## config.mk

```make
export PLATFORM = ihp-sg13g2
export DESIGN_NAME = hold_timer
export DESIGN_NICKNAME = d
export VERILOG_FILES = /design/src/rtl/gate_stim_checker_pkg.sv /design/src/rtl/gate_stim_checker_hold_timer.sv
export SDC_FILE = /design/constraint.sdc
export NUM_CORES = 1
export LEC_CHECK = 0
export BUFFER_PORTS_ARGS = -buffer_cell sg13g2_buf_2
export CAP_MARGIN = 0
export CORE_AREA = 18 18 81 84
export DETAILED_ROUTE_END_ITERATION = 10
export DIE_AREA = 0 0 99 102
export HOLD_SLACK_MARGIN = 0.1
export PLACE_DENSITY = 0.41
export SLEW_MARGIN = 30
export SYNTH_ARGS = -nofsm -noshare
export SYNTH_HDL_FRONTEND = slang
export SYNTH_SLANG_ARGS = --single-unit
```

## constraint.sdc

```tcl
create_clock -name clk -period 2.09 [get_ports clk]
set_input_delay 0.1045 -clock clk [delete_from_list [all_inputs] [get_ports clk]]
set_output_delay 0.1045 -clock clk [all_outputs]
set_load 0.01 [all_outputs]
```

## src/rtl/gate_stim_checker_pkg.sv

```systemverilog
// Shared definitions for the gate stimulus checker: op encodings,
// FSM state encoding and the reference gate function.
package gate_pkg;

  // Gate function the checker expects the device under test to implement
  typedef enum logic [1:0] {
    OP_AND  = 2'd0,
    OP_OR   = 2'd1,
    OP_XOR  = 2'd2,
    OP_NAND = 2'd3
  } op_t;

  // Sweep controller states
  typedef enum logic [1:0] {
    IDLE  = 2'd0,
    APPLY = 2'd1,
    DONE  = 2'd2
  } state_t;

  // Width of the per-vector hold counter, enough for HOLD_CYCLES up to 255
  localparam int HOLD_W = 8;

  // A full sweep has four vectors, so the mismatch count saturates here
  localparam logic [2:0] ERR_MAX = 3'd4;

  // Value a correct gate of the given function produces for operands a, b
  function automatic logic gate_expected(op_t op, logic a, logic b);
    logic r;
    r = 1'b0;
    case (op)
      OP_AND:  r = a & b;
      OP_OR:   r = a | b;
      OP_XOR:  r = a ^ b;
      OP_NAND: r = ~(a & b);
      default: r = 1'b0;
    endcase
    return r;
  endfunction

endpackage

```

## src/rtl/gate_stim_checker_hold_timer.sv

```systemverilog
// Per-vector hold counter: counts 0..HOLD_CYCLES-1 while enabled and
// flags the final cycle, where the gate response is sampled.
module hold_timer
  import gate_pkg::*;
#(
  parameter int HOLD_CYCLES = 5
) (
  input  logic clk,
  input  logic rst,
  input  logic clear,
  output logic tick
);

  localparam logic [HOLD_W-1:0] LAST = HOLD_W'(HOLD_CYCLES - 1);

  logic [HOLD_W-1:0] count;

  // Restart on every vector change (tick) and whenever no vector is applied
  always_ff @(posedge clk or posedge rst) begin
    if (rst) begin
      count <= '0;
    end else if (clear || tick) begin
      count <= '0;
    end else begin
      count <= count + HOLD_W'(1);
    end
  end

  assign tick = !clear && (count == LAST);

endmodule

```

==> results of run 1 <==
[stage by stage]
stage	cell area, µm²	utilization, %	setup WS (ns)	hold slack [ns]	power, mW
floorplan	746	-	1.25	0.306	0.233
global placement	758	18.9	1.07	0.266	0.238
detailed placement	758	18.9	1.04	0.261	0.238
CTS	802	20.0	0.945	0.351	0.300
global route	802	20.0	0.850	0.354	0.310
finish	802	20.0	0.961	0.334	0.297
[worst max path at each step]
stage / slack [ns] / to / start / cells after the start
4_1_cts: 0.95 / tick / count[1] / 4
2_1_floorplan: 1.25 / count[7] / count[0] / 4
6_report: 0.96 / tick / count[0] / 4
3_5_place_dp: 1.04 / count[7] / count[0] / 3
5_1_grt: 0.85 / tick / count[0] / 4
3_3_place_gp: 1.07 / count[7] / count[0] / 3
[Yosys cell counts]
cell type  instances  area share (%)
inv_1              4             2.9
xnor2_1            3             5.8
nor2_1             4             3.9
a21oi_1            1             1.2
a221oi_1           2             3.9
nor4_2             1             2.9
and4_1             1             1.9
dfrbpq_1           8              53
buf_4              1             1.9
o21ai_1            3             3.6
xor2_1             1             1.9
nor2b_1            1             1.2
nand2_1            2             1.9
or3_1              2             3.4
nor3_1             2             2.4
nor4_1             1             1.5
or3_2              1             1.9
nand4_1            1             1.5
nand3_1            2             2.4
buf_1              1            0.97
[layout make-up]
cell class / instances / area [µm²]
Fill cell: 286 / 3210
Sequential cell: 8 / 392
Multi-Input combinational cell: 28 / 310
Timing Repair Buffer: 5 / 50.8
Clock buffer: 3 / 27.2
Inverter: 4 / 21.8
[metal layers]
layer,up-vias,part of all wire [%]
Metal5,-,0
Metal3,6,42
Metal1,166,-
Metal4,0,1.3
Metal2,145,57
[power groups by stage]
stage	combinational [mW]	sequential, mW	clock, mW
4_1_cts	0.0179	0.218	0.0645
2_1_floorplan	0.0123	0.220	0
3_5_place_dp	0.0163	0.222	0
5_1_grt	0.0195	0.218	0.0720
3_3_place_gp	0.0170	0.221	0
6_report	0.0175	0.218	0.0615
[kinds of logic after synthesis]
logic type	share of synthesized area [%]
DFF	52.6
and+or+nand+nor	25.1
buffers and inverters	5.84
xor gates and xnor gates	7.79
AOI/OAI and AO/OA	8.76
[repair_timing]
item / CTS / global route
hold endpoints to repair: 2 / 0
setup buffers: 0 / 0
hold buffers: 1 / 0
[critical path, delay by kind of cell, from the launching register on]
kind          cells  cell delay, ns
simple gates      3            0.54
flops             1            0.23
buf+inv           1            0.09
==> results.sh, run 1 <==
export IMPL_ir_drop_uv=2250
export IMPL_synth_distinct_cells=20
export IMPL_metal4_wirelength_um=14
export IMPL_cts_buffers=3
export IMPL_wl_mm=1.08
export IMPL_internal_power_uw=250
export IMPL_vias=317
export IMPL_rr_startpoint="count[0]"
export IMPL_pwr_share_comb_pct=5.9
export IMPL_antenna_found_initial=0
export IMPL_switchingPower_uw=46.7
export IMPL_grt_max_degree=9
export IMPL_path_class="flip-flop to output pin"
export IMPL_stdcell_count=48
export IMPL_syn_num_nets=45
export IMPL_fp_coreArea_mm2=0.00401
export IMPL_crit_chain="nor4_2, and4_1, nor2b_1, buf_2"
export IMPL_root_buffer="buf_2"
export IMPL_grt_pass1_vias=346
export IMPL_p_per_area_mw_per_mm2=371
export IMPL_fanout_violations=0
export IMPL_path_max_fanout=6
export IMPL_chipHeight_um=102
export IMPL_grt_use_metal3_pct=2.68
export IMPL_final_antenna_net_count=0
export IMPL_postSynthCellCount=42
export IMPL_h_tree_depth=1
export IMPL_final_nets=53
export IMPL_maxCapViolCount=0
export IMPL_reg_largest_list="count x8"
export IMPL_synth_seq_area_share_pct=52.6
export IMPL_clk_pin_slew_ns=0.05
export IMPL_max_freq_ghz=0.886
export IMPL_yosysWarningCount=1
export IMPL_clk_latency_ns=0.15
export IMPL_dpl_hpwl_um=814
export IMPL_setup_tns_final_ns=0
export IMPL_power_frac_seq_pct=73.4
export IMPL_critical_path_startpoint_type="flip-flop"
export IMPL_grt_pass1_wl_mm=1.92
export IMPL_use_metal2_pct=4.94
export IMPL_tightest_slew_ns=0.327
export IMPL_r2r_end="count[7]"
export IMPL_cts_sinks=8
export IMPL_die_area_mm2=0.0101
export IMPL_grt_busiest_layer="Metal2"
export IMPL_metal2_length_um=612
export IMPL_hp_class="input pin to asynchronous set/reset pin"
export IMPL_cp_data_required_time_ns=1.99
export IMPL_post_route_min_period_ns=1.13
export IMPL_start_util_pct=18.6
export IMPL_finalCritPeriodShare_pct=54.0
export IMPL_use_metal4_pct=0
export IMPL_cts_max_path_buffers=2
export IMPL_status="finished clean"
export IMPL_pin_count=4
export IMPL_taps=0
export IMPL_synth_avg_cell_area_um2=17.8
export IMPL_cts_resized=0
export IMPL_final_cell_mix="dfrbpq_1 (8), buf_2 (6), inv_1 (4), nor2_1 (4)"
export IMPL_setup_viol=0
export IMPL_rsz0062_at_grt="no"
export IMPL_drt_iter0_drc=27
export IMPL_crit_arrival_ns=1.02
export IMPL_end_kind="output pin"
export IMPL_syn_cell_area_um2=746
export IMPL_slew_viol_final=0
export IMPL_groute_usage_overall_pct=1.85
export IMPL_die_w_um=99
export IMPL_antenna_cells=0
export IMPL_overflow=0
export IMPL_port_buffers=3
export IMPL_largest_reg_flops=8
export IMPL_p_clk_share_pct=20.7
export IMPL_wl_per_cell_um=22.4
export IMPL_tritoncts="done"
export IMPL_finalHoldViolCount=0
export IMPL_rr_worst_depth=3
export IMPL_placedCellCount=44
export IMPL_reg2reg_setup_slack_ns=1.04
export IMPL_gp_congestion=0.436
export IMPL_top_register="count"
export IMPL_p_sw_share_pct=15.7
export IMPL_fin_skew_ns=0.00376
export IMPL_slowest_stage="dfrbpq_1"
export IMPL_ys_ff_latch=8
export IMPL_wl_metal3_um=450
export IMPL_rows=17
export IMPL_drive_gt1_share_pct=16.7
export IMPL_slowest_delay_ns=0.23
export IMPL_layout_commonest_cell="dfrbpq_1"
export IMPL_leakagePower_nw=202
export IMPL_avgViaCountPerCell=6.60
export IMPL_layout_area_overhead_vs_synth_pct=7.54
export IMPL_slew_headroom_pct=86.9
export IMPL_firstDrtPassIters=4
export IMPL_post_route_drc_count=0
Note: power is estimated with default switching activity, not from simulation.
==> run 2, diff against run 1 <==
--- a/config.mk
+++ b/config.mk
@@ -5,6 +5,7 @@
 export SDC_FILE = /design/constraint.sdc
 export NUM_CORES = 1
 export LEC_CHECK = 0
+export ABC_AREA = 1
 export BUFFER_PORTS_ARGS = -buffer_cell sg13g2_buf_2
 export CAP_MARGIN = 0
 export CORE_AREA = 18 18 81 84
==> constraint.sdc (replaced) <==
create_clock -name clk -period 1 [get_ports clk]
set_input_delay 0.05 -clock clk [delete_from_list [all_inputs] [get_ports clk]]
set_output_delay 0.05 -clock clk [all_outputs]
set_load 0.01 [all_outputs]
==> results.sh, run 2 <==
export IMPL_status="finished clean"
export IMPL_gp_congestion=0.436
export IMPL_p_per_area_mw_per_mm2=760
export IMPL_ir_drop_uv=2610
export IMPL_grt_pass1_vias=331
export IMPL_port_buffers=3
export IMPL_path_class="flip-flop to flip-flop"
export IMPL_largest_reg_flops=8
export IMPL_yosys_top_cells_area="dfrbpq_1 (56%), nor2_1 (11%), inv_1 (7.8%)"
export IMPL_synthFlopType="dfrbpq_1"
export IMPL_finalHoldViolCount=0
export IMPL_final_antenna_net_count=0
export IMPL_chipHeight_um=102
export IMPL_layout_area_overhead_vs_synth_pct=14.9
export IMPL_crit_arrival_ns=0.95
export IMPL_layout_commonest_cell="nor2_1"
export IMPL_h_tree_depth=1
export IMPL_hold_ws_ns=0.273
export IMPL_rows=17
export IMPL_grt_pass1_wl_mm=1.68
export IMPL_maxCapViolCount=0
export IMPL_internal_power_uw=512
export IMPL_dpl_hpwl_um=784
export IMPL_antenna_found_initial=0
export IMPL_critPathTopFamily="simple AND/OR/NAND/NOR gates"
export IMPL_final_nets=62
export IMPL_overflow=0
export IMPL_power_frac_seq_pct=73.6
export IMPL_avgViaCountPerCell=5.47
export IMPL_max_freq_ghz=1.11
export IMPL_fin_skew_ns=0.000845
export IMPL_wl_metal3_um=555
export IMPL_p_sw_share_pct=15.6
export IMPL_die_w_um=99
export IMPL_fanout_violations=0
export IMPL_cts_sinks=8
export IMPL_finalCritPeriodShare_pct=90.5
export IMPL_worst_path_buf_inv=0
export IMPL_antenna_cells=0
export IMPL_stdcell_count=57
export IMPL_tritoncts="done"
export IMPL_crit_path_frequent_cell="nand3_1"
export IMPL_postSynthCellCount=46
export IMPL_slew_viol_final=0
export IMPL_post_route_drc_count=0
export IMPL_syn_num_nets=49
export IMPL_start_util_pct=17.3
export IMPL_synth_area_leader_cell="dfrbpq_1"
export IMPL_switchingPower_uw=94.8
export IMPL_placedCellCount=49
export IMPL_yosysWarningCount=1
export IMPL_firstDrtPassIters=2
export IMPL_grt_max_degree=9
export IMPL_fp_coreArea_mm2=0.00401
export IMPL_syn_cell_area_um2=695
export IMPL_pwr_share_comb_pct=4.2
export IMPL_slew_headroom_pct=90.6
export IMPL_cts_buffers=3
export IMPL_vias=312
export IMPL_synth_seq_area_share_pct=56.4
export IMPL_path_max_fanout=5
export IMPL_root_buffer="buf_2"
export IMPL_synth_distinct_cells=9
export IMPL_end_kind="flip-flop"
export IMPL_ys_ff_latch=8
export IMPL_slowest_delay_ns=0.21
export IMPL_setup_viol=0
export IMPL_final_cell_mix="nor2_1 (11), inv_1 (10), buf_2 (6), dfrbpq_1 (6), nor3_1 (5)"
export IMPL_clk_pin_slew_ns=0.05
export IMPL_synth_avg_cell_area_um2=15.1
export IMPL_pin_count=4
export IMPL_synth_common_cells="nor2_1 (11), inv_1 (10), dfrbpq_1 (8)"
export IMPL_groute_usage_overall_pct=1.61
export IMPL_wl_per_cell_um=18.9
export IMPL_clk_latency_ns=0.15
export IMPL_cts_max_path_buffers=2
export IMPL_leakagePower_nw=201
export IMPL_setup_tns_final_ns=0
export IMPL_drt_iter0_drc=28
export IMPL_die_area_mm2=0.0101
export IMPL_yosysMostFrequentCell="nor2_1"
export IMPL_tightest_slew_ns=0.236
export IMPL_top_register="count"
export IMPL_synth_top_area_share_pct=56.4
export IMPL_reg_largest_list="count x8"
export IMPL_metal2_length_um=522
export IMPL_slowest_stage="dfrbpq_1"
export IMPL_critical_path_startpoint_type="flip-flop"
export IMPL_crit_chain="nand3_1, nor3_2, nand3_1, nand2_1, nor2b_2"
export IMPL_metal4_wirelength_um=0
export IMPL_cp_data_required_time_ns=1.04
export IMPL_finalCoreUtilization_pct=19.9
export IMPL_taps=0
export IMPL_p_clk_share_pct=22.1
export IMPL_hp_class="flip-flop to flip-flop"
export IMPL_drive_gt1_share_pct=19.3
export IMPL_wl_mm=1.08
export IMPL_post_route_min_period_ns=0.905
-- run 2: changes by cell type after synthesis, sizes merged, moves of 2 or more --
cell / previous run / this run
a221oi: 2 / 0
buf: 2 / 0
inv: 4 / 10
nand2: 2 / 4
nor2: 4 / 11
nor3: 2 / 7
nor4: 2 / 0
o21ai: 3 / 0
or3: 3 / 0
xnor2: 3 / 0
-- run 2: cell families (layout without fill, tap and decap cells) --
family	after synthesis	in the layout	share of synthesized area (%)
DFF	8	8	56.4
buffers and inverters	10	21	7.83
and+or+nand+nor	28	28	35.8
-- run 2: worst paths after layout --
path | cells after the start | startpoint | endpoint | slack [ns]
setup / recovery | 5 | count[1] | count[7] | 0.1
hold / removal | 1 | count[0] | count[0] | 0.27
setup reg to reg | 5 | count[1] | count[7] | 0.1
hold reg to reg | 1 | count[0] | count[0] | 0.27
max in group asynchronous | 2 | rst | count[7] | 0.69
min in group asynchronous | 2 | rst | count[2] | 0.29
-- run 2: timing repair --
action,4_1_cts,5_1_grt
resized for setup,0,2
hold buffers,1,0
setup buffers,0,4
hold endpoints to repair,1,0
endpoints found under the setup margin,0,3
-- run 2: routing by layer --
layer	vias to the layer above	share of wire [%]	track usage, %
Metal1	172	-	-
Metal2	140	48	3.06
Metal3	0	51	3.31
Metal4	0	0	0
Metal5	-	0	0
-- run 2: through the flow --
step	setup slack [ns]	power (mW)	area, µm²
2_1_floorplan	0.185	0.466	695
3_3_place_gp	0.0560	0.476	722
3_5_place_dp	0.0711	0.476	722
4_1_cts	0.0473	0.610	766
5_1_grt	-0.00139	0.633	798
6_report	0.0953	0.607	798
-- run 2: power groups by stage --
stage	Sequential, mW	Clock [mW]	Combinational, mW
finish	0.447	0.134	0.0257
CTS	0.445	0.139	0.0261
detailed placement	0.452	0	0.0238
floorplan	0.451	0	0.0154
global route	0.446	0.157	0.0294
global placement	0.452	0	0.0242
-- run 2: layout make-up --
class / count / area (µm²)
Sequential cell: 8 / 396
Multi-Input combinational cell: 28 / 249
Inverter: 10 / 54.4
Fill cell: 295 / 3210
Clock buffer: 3 / 27.2
Timing Repair Buffer: 8 / 72.6
==> run 3, diff against run 2 <==
--- a/config.mk
+++ b/config.mk
@@ -5,14 +5,13 @@
 export SDC_FILE = /design/constraint.sdc
 export NUM_CORES = 1
 export LEC_CHECK = 0
-export ABC_AREA = 1
 export BUFFER_PORTS_ARGS = -buffer_cell sg13g2_buf_2
 export CAP_MARGIN = 0
 export CORE_AREA = 18 18 81 84
 export DETAILED_ROUTE_END_ITERATION = 10
 export DIE_AREA = 0 0 99 102
 export HOLD_SLACK_MARGIN = 0.1
-export PLACE_DENSITY = 0.41
+export PLACE_DENSITY = 0.42
 export SLEW_MARGIN = 30
 export SYNTH_ARGS = -nofsm -noshare
 export SYNTH_HDL_FRONTEND = slang
==> results.sh, run 3 (synthesis gave the netlist of run 1 again) <==
export IMPL_slew_viol_final=0
export IMPL_path_class="flip-flop to output pin"
export IMPL_slew_headroom_pct=90.6
export IMPL_die_w_um=99
export IMPL_path_max_fanout=4
export IMPL_clk_latency_ns=0.15
export IMPL_layout_commonest_cell="buf_1"
export IMPL_grt_busiest_layer="Metal2"
export IMPL_grt_pass1_vias=319
export IMPL_finalHoldViolCount=0
export IMPL_largest_reg_flops=8
export IMPL_use_metal4_pct=0
export IMPL_crit_cells=4
export IMPL_antenna_found_initial=0
export IMPL_drt_iter0_drc=34
export IMPL_status="finished clean"
export IMPL_ir_drop_uv=2260
export IMPL_endpoint="tick"
export IMPL_crit_chain="nor4_2, and4_1, nor2b_2, buf_2"
export IMPL_grt_max_degree=9
export IMPL_worst_path_buf_inv=1
export IMPL_tightest_slew_ns=0.235
export IMPL_critical_path_startpoint_type="flip-flop"
export IMPL_cts_max_path_buffers=2
export IMPL_r2r_end="count[5]"
export IMPL_rows=17
export IMPL_p_per_area_mw_per_mm2=736
export IMPL_start_util_pct=18.6
export IMPL_fp_coreArea_mm2=0.00401
export IMPL_final_cell_area_um2=867
export IMPL_cp_data_required_time_ns=0.95
export IMPL_wl_per_cell_um=20.0
export IMPL_avgViaCountPerCell=5.86
export IMPL_stdcell_count=56
export IMPL_gp_congestion=0.436
export IMPL_rsz0062_at_grt="yes"
export IMPL_grt_use_metal3_pct=2.38
export IMPL_die_area_mm2=0.0101
export IMPL_final_antenna_net_count=0
export IMPL_rr_worst_depth=4
export IMPL_rr_startpoint="count[3]"
export IMPL_chipHeight_um=102
export IMPL_placedCellCount=48
export IMPL_taps=0
export IMPL_multi_input_area_um2=314
export IMPL_reg2reg_setup_slack_ns=0.08
export IMPL_final_nets=61
export IMPL_end_kind="output pin"
export IMPL_post_route_drc_count=0
export IMPL_finalCritPeriodShare_pct=95.2
export IMPL_layout_area_overhead_vs_synth_pct=16.3
export IMPL_vias=328
export IMPL_fillers=293
export IMPL_critPathLaunch="count[0]"
export IMPL_slowest_stage="dfrbpq_2"
export IMPL_final_cell_mix="buf_1 (9), buf_2 (6), dfrbpq_1 (6)"
export IMPL_reg_largest_list="count x8"
export IMPL_slowest_delay_ns=0.21
export IMPL_antenna_cells=0
export IMPL_top_register="count"
export IMPL_root_buffer="buf_2"
export IMPL_h_tree_depth=1
export IMPL_cts_buffers=3
export IMPL_overflow=0
export IMPL_fanout_violations=0
export IMPL_hp_class="input pin to asynchronous set/reset pin"
export IMPL_drive_gt1_share_pct=19.6
export IMPL_wl_mm=1.12
export IMPL_clk_pin_slew_ns=0.05
export IMPL_leakagePower_nw=198
export IMPL_use_metal2_pct=5.08
export IMPL_groute_usage_overall_pct=1.79
export IMPL_grt_pass1_wl_mm=1.86
export IMPL_firstDrtPassIters=2
export IMPL_tritoncts="done"
export IMPL_crit_arrival_ns=0.90
export IMPL_port_buffers=3
export IMPL_setup_viol=0
export IMPL_max_freq_ghz=1.05
export IMPL_cts_sinks=8
export IMPL_critPathTopFamily="simple AND/OR/NAND/NOR gates"
export IMPL_fin_skew_ns=0.00122
export IMPL_placed_cell_area_um2=787
export IMPL_pin_count=4
export IMPL_dpl_hpwl_um=819
export IMPL_seqCellArea_um2=396
export IMPL_post_route_min_period_ns=0.952
export IMPL_maxCapViolCount=0
-- run 3: worst reg2reg max path: cells and delay by family (launching register included) --
kind / cells / stage delay [ns]
buffers and inverters: 1 / 0.14
AND/OR/NAND/NOR: 2 / 0.27
AO/OA/AOI/OAI: 1 / 0.14
flip-flops: 1 / 0.23
-- run 3: cell type report --
class,instances,area share [%]
Inverter,4,2.51
Clock buffer,3,3.14
Multi-Input combinational cell,28,36.2
Sequential cell,8,45.6
Timing Repair Buffer,13,12.6
-- run 3: metrics by stage --
step                worst slack (ns)  power (mW)  hold WS, ns  setup TNS, ns  util [%]
floorplan                      0.164       0.486        0.256              0         -
global placement              0.0806       0.503        0.185              0      19.6
detailed placement            0.0910       0.502        0.183              0      19.6
CTS                          0.00562       0.636        0.305              0      20.9
global route                 -0.0148       0.666        0.315        -0.0148      21.6
finish                        0.0477       0.639        0.294              0      21.6
-- run 3: what timing repair did --
item                                   CTS  global route
hold buffers                             1             0
resized for setup                        0             3
setup endpoints to repair                1             2
setup buffers                            1             3
pin swaps                                1             2
endpoints found under the hold margin    2             0
gates cloned                             0             0
-- run 3: worst min path at each step --
stage                     startpoint  depth (start not counted)       end  slack, ns
after floorplan                clear                          2  count[6]       0.26
after global placement         clear                          2  count[3]       0.18
after detailed placement       clear                          2  count[3]       0.18
after CTS                        rst                          2  count[3]       0.30
after global routing             rst                          2  count[0]       0.32
final                            rst                          2  count[1]       0.29
-- run 3: routing by layer --
metal	wire length (µm)	part of all wire, %	vias up
Metal5	0	0	-
Metal4	33	2.9	0
Metal3	440	39	3
Metal2	645	58	143
Metal1	-	-	182
-- run 3: where the power goes --
part	total, mW	switching [mW]	internal [mW]
registers	0.456	0.00761	0.448
clock network	0.131	0.0711	0.0594
logic	0.0523	0.0247	0.0276
total	0.639	0.103	0.535
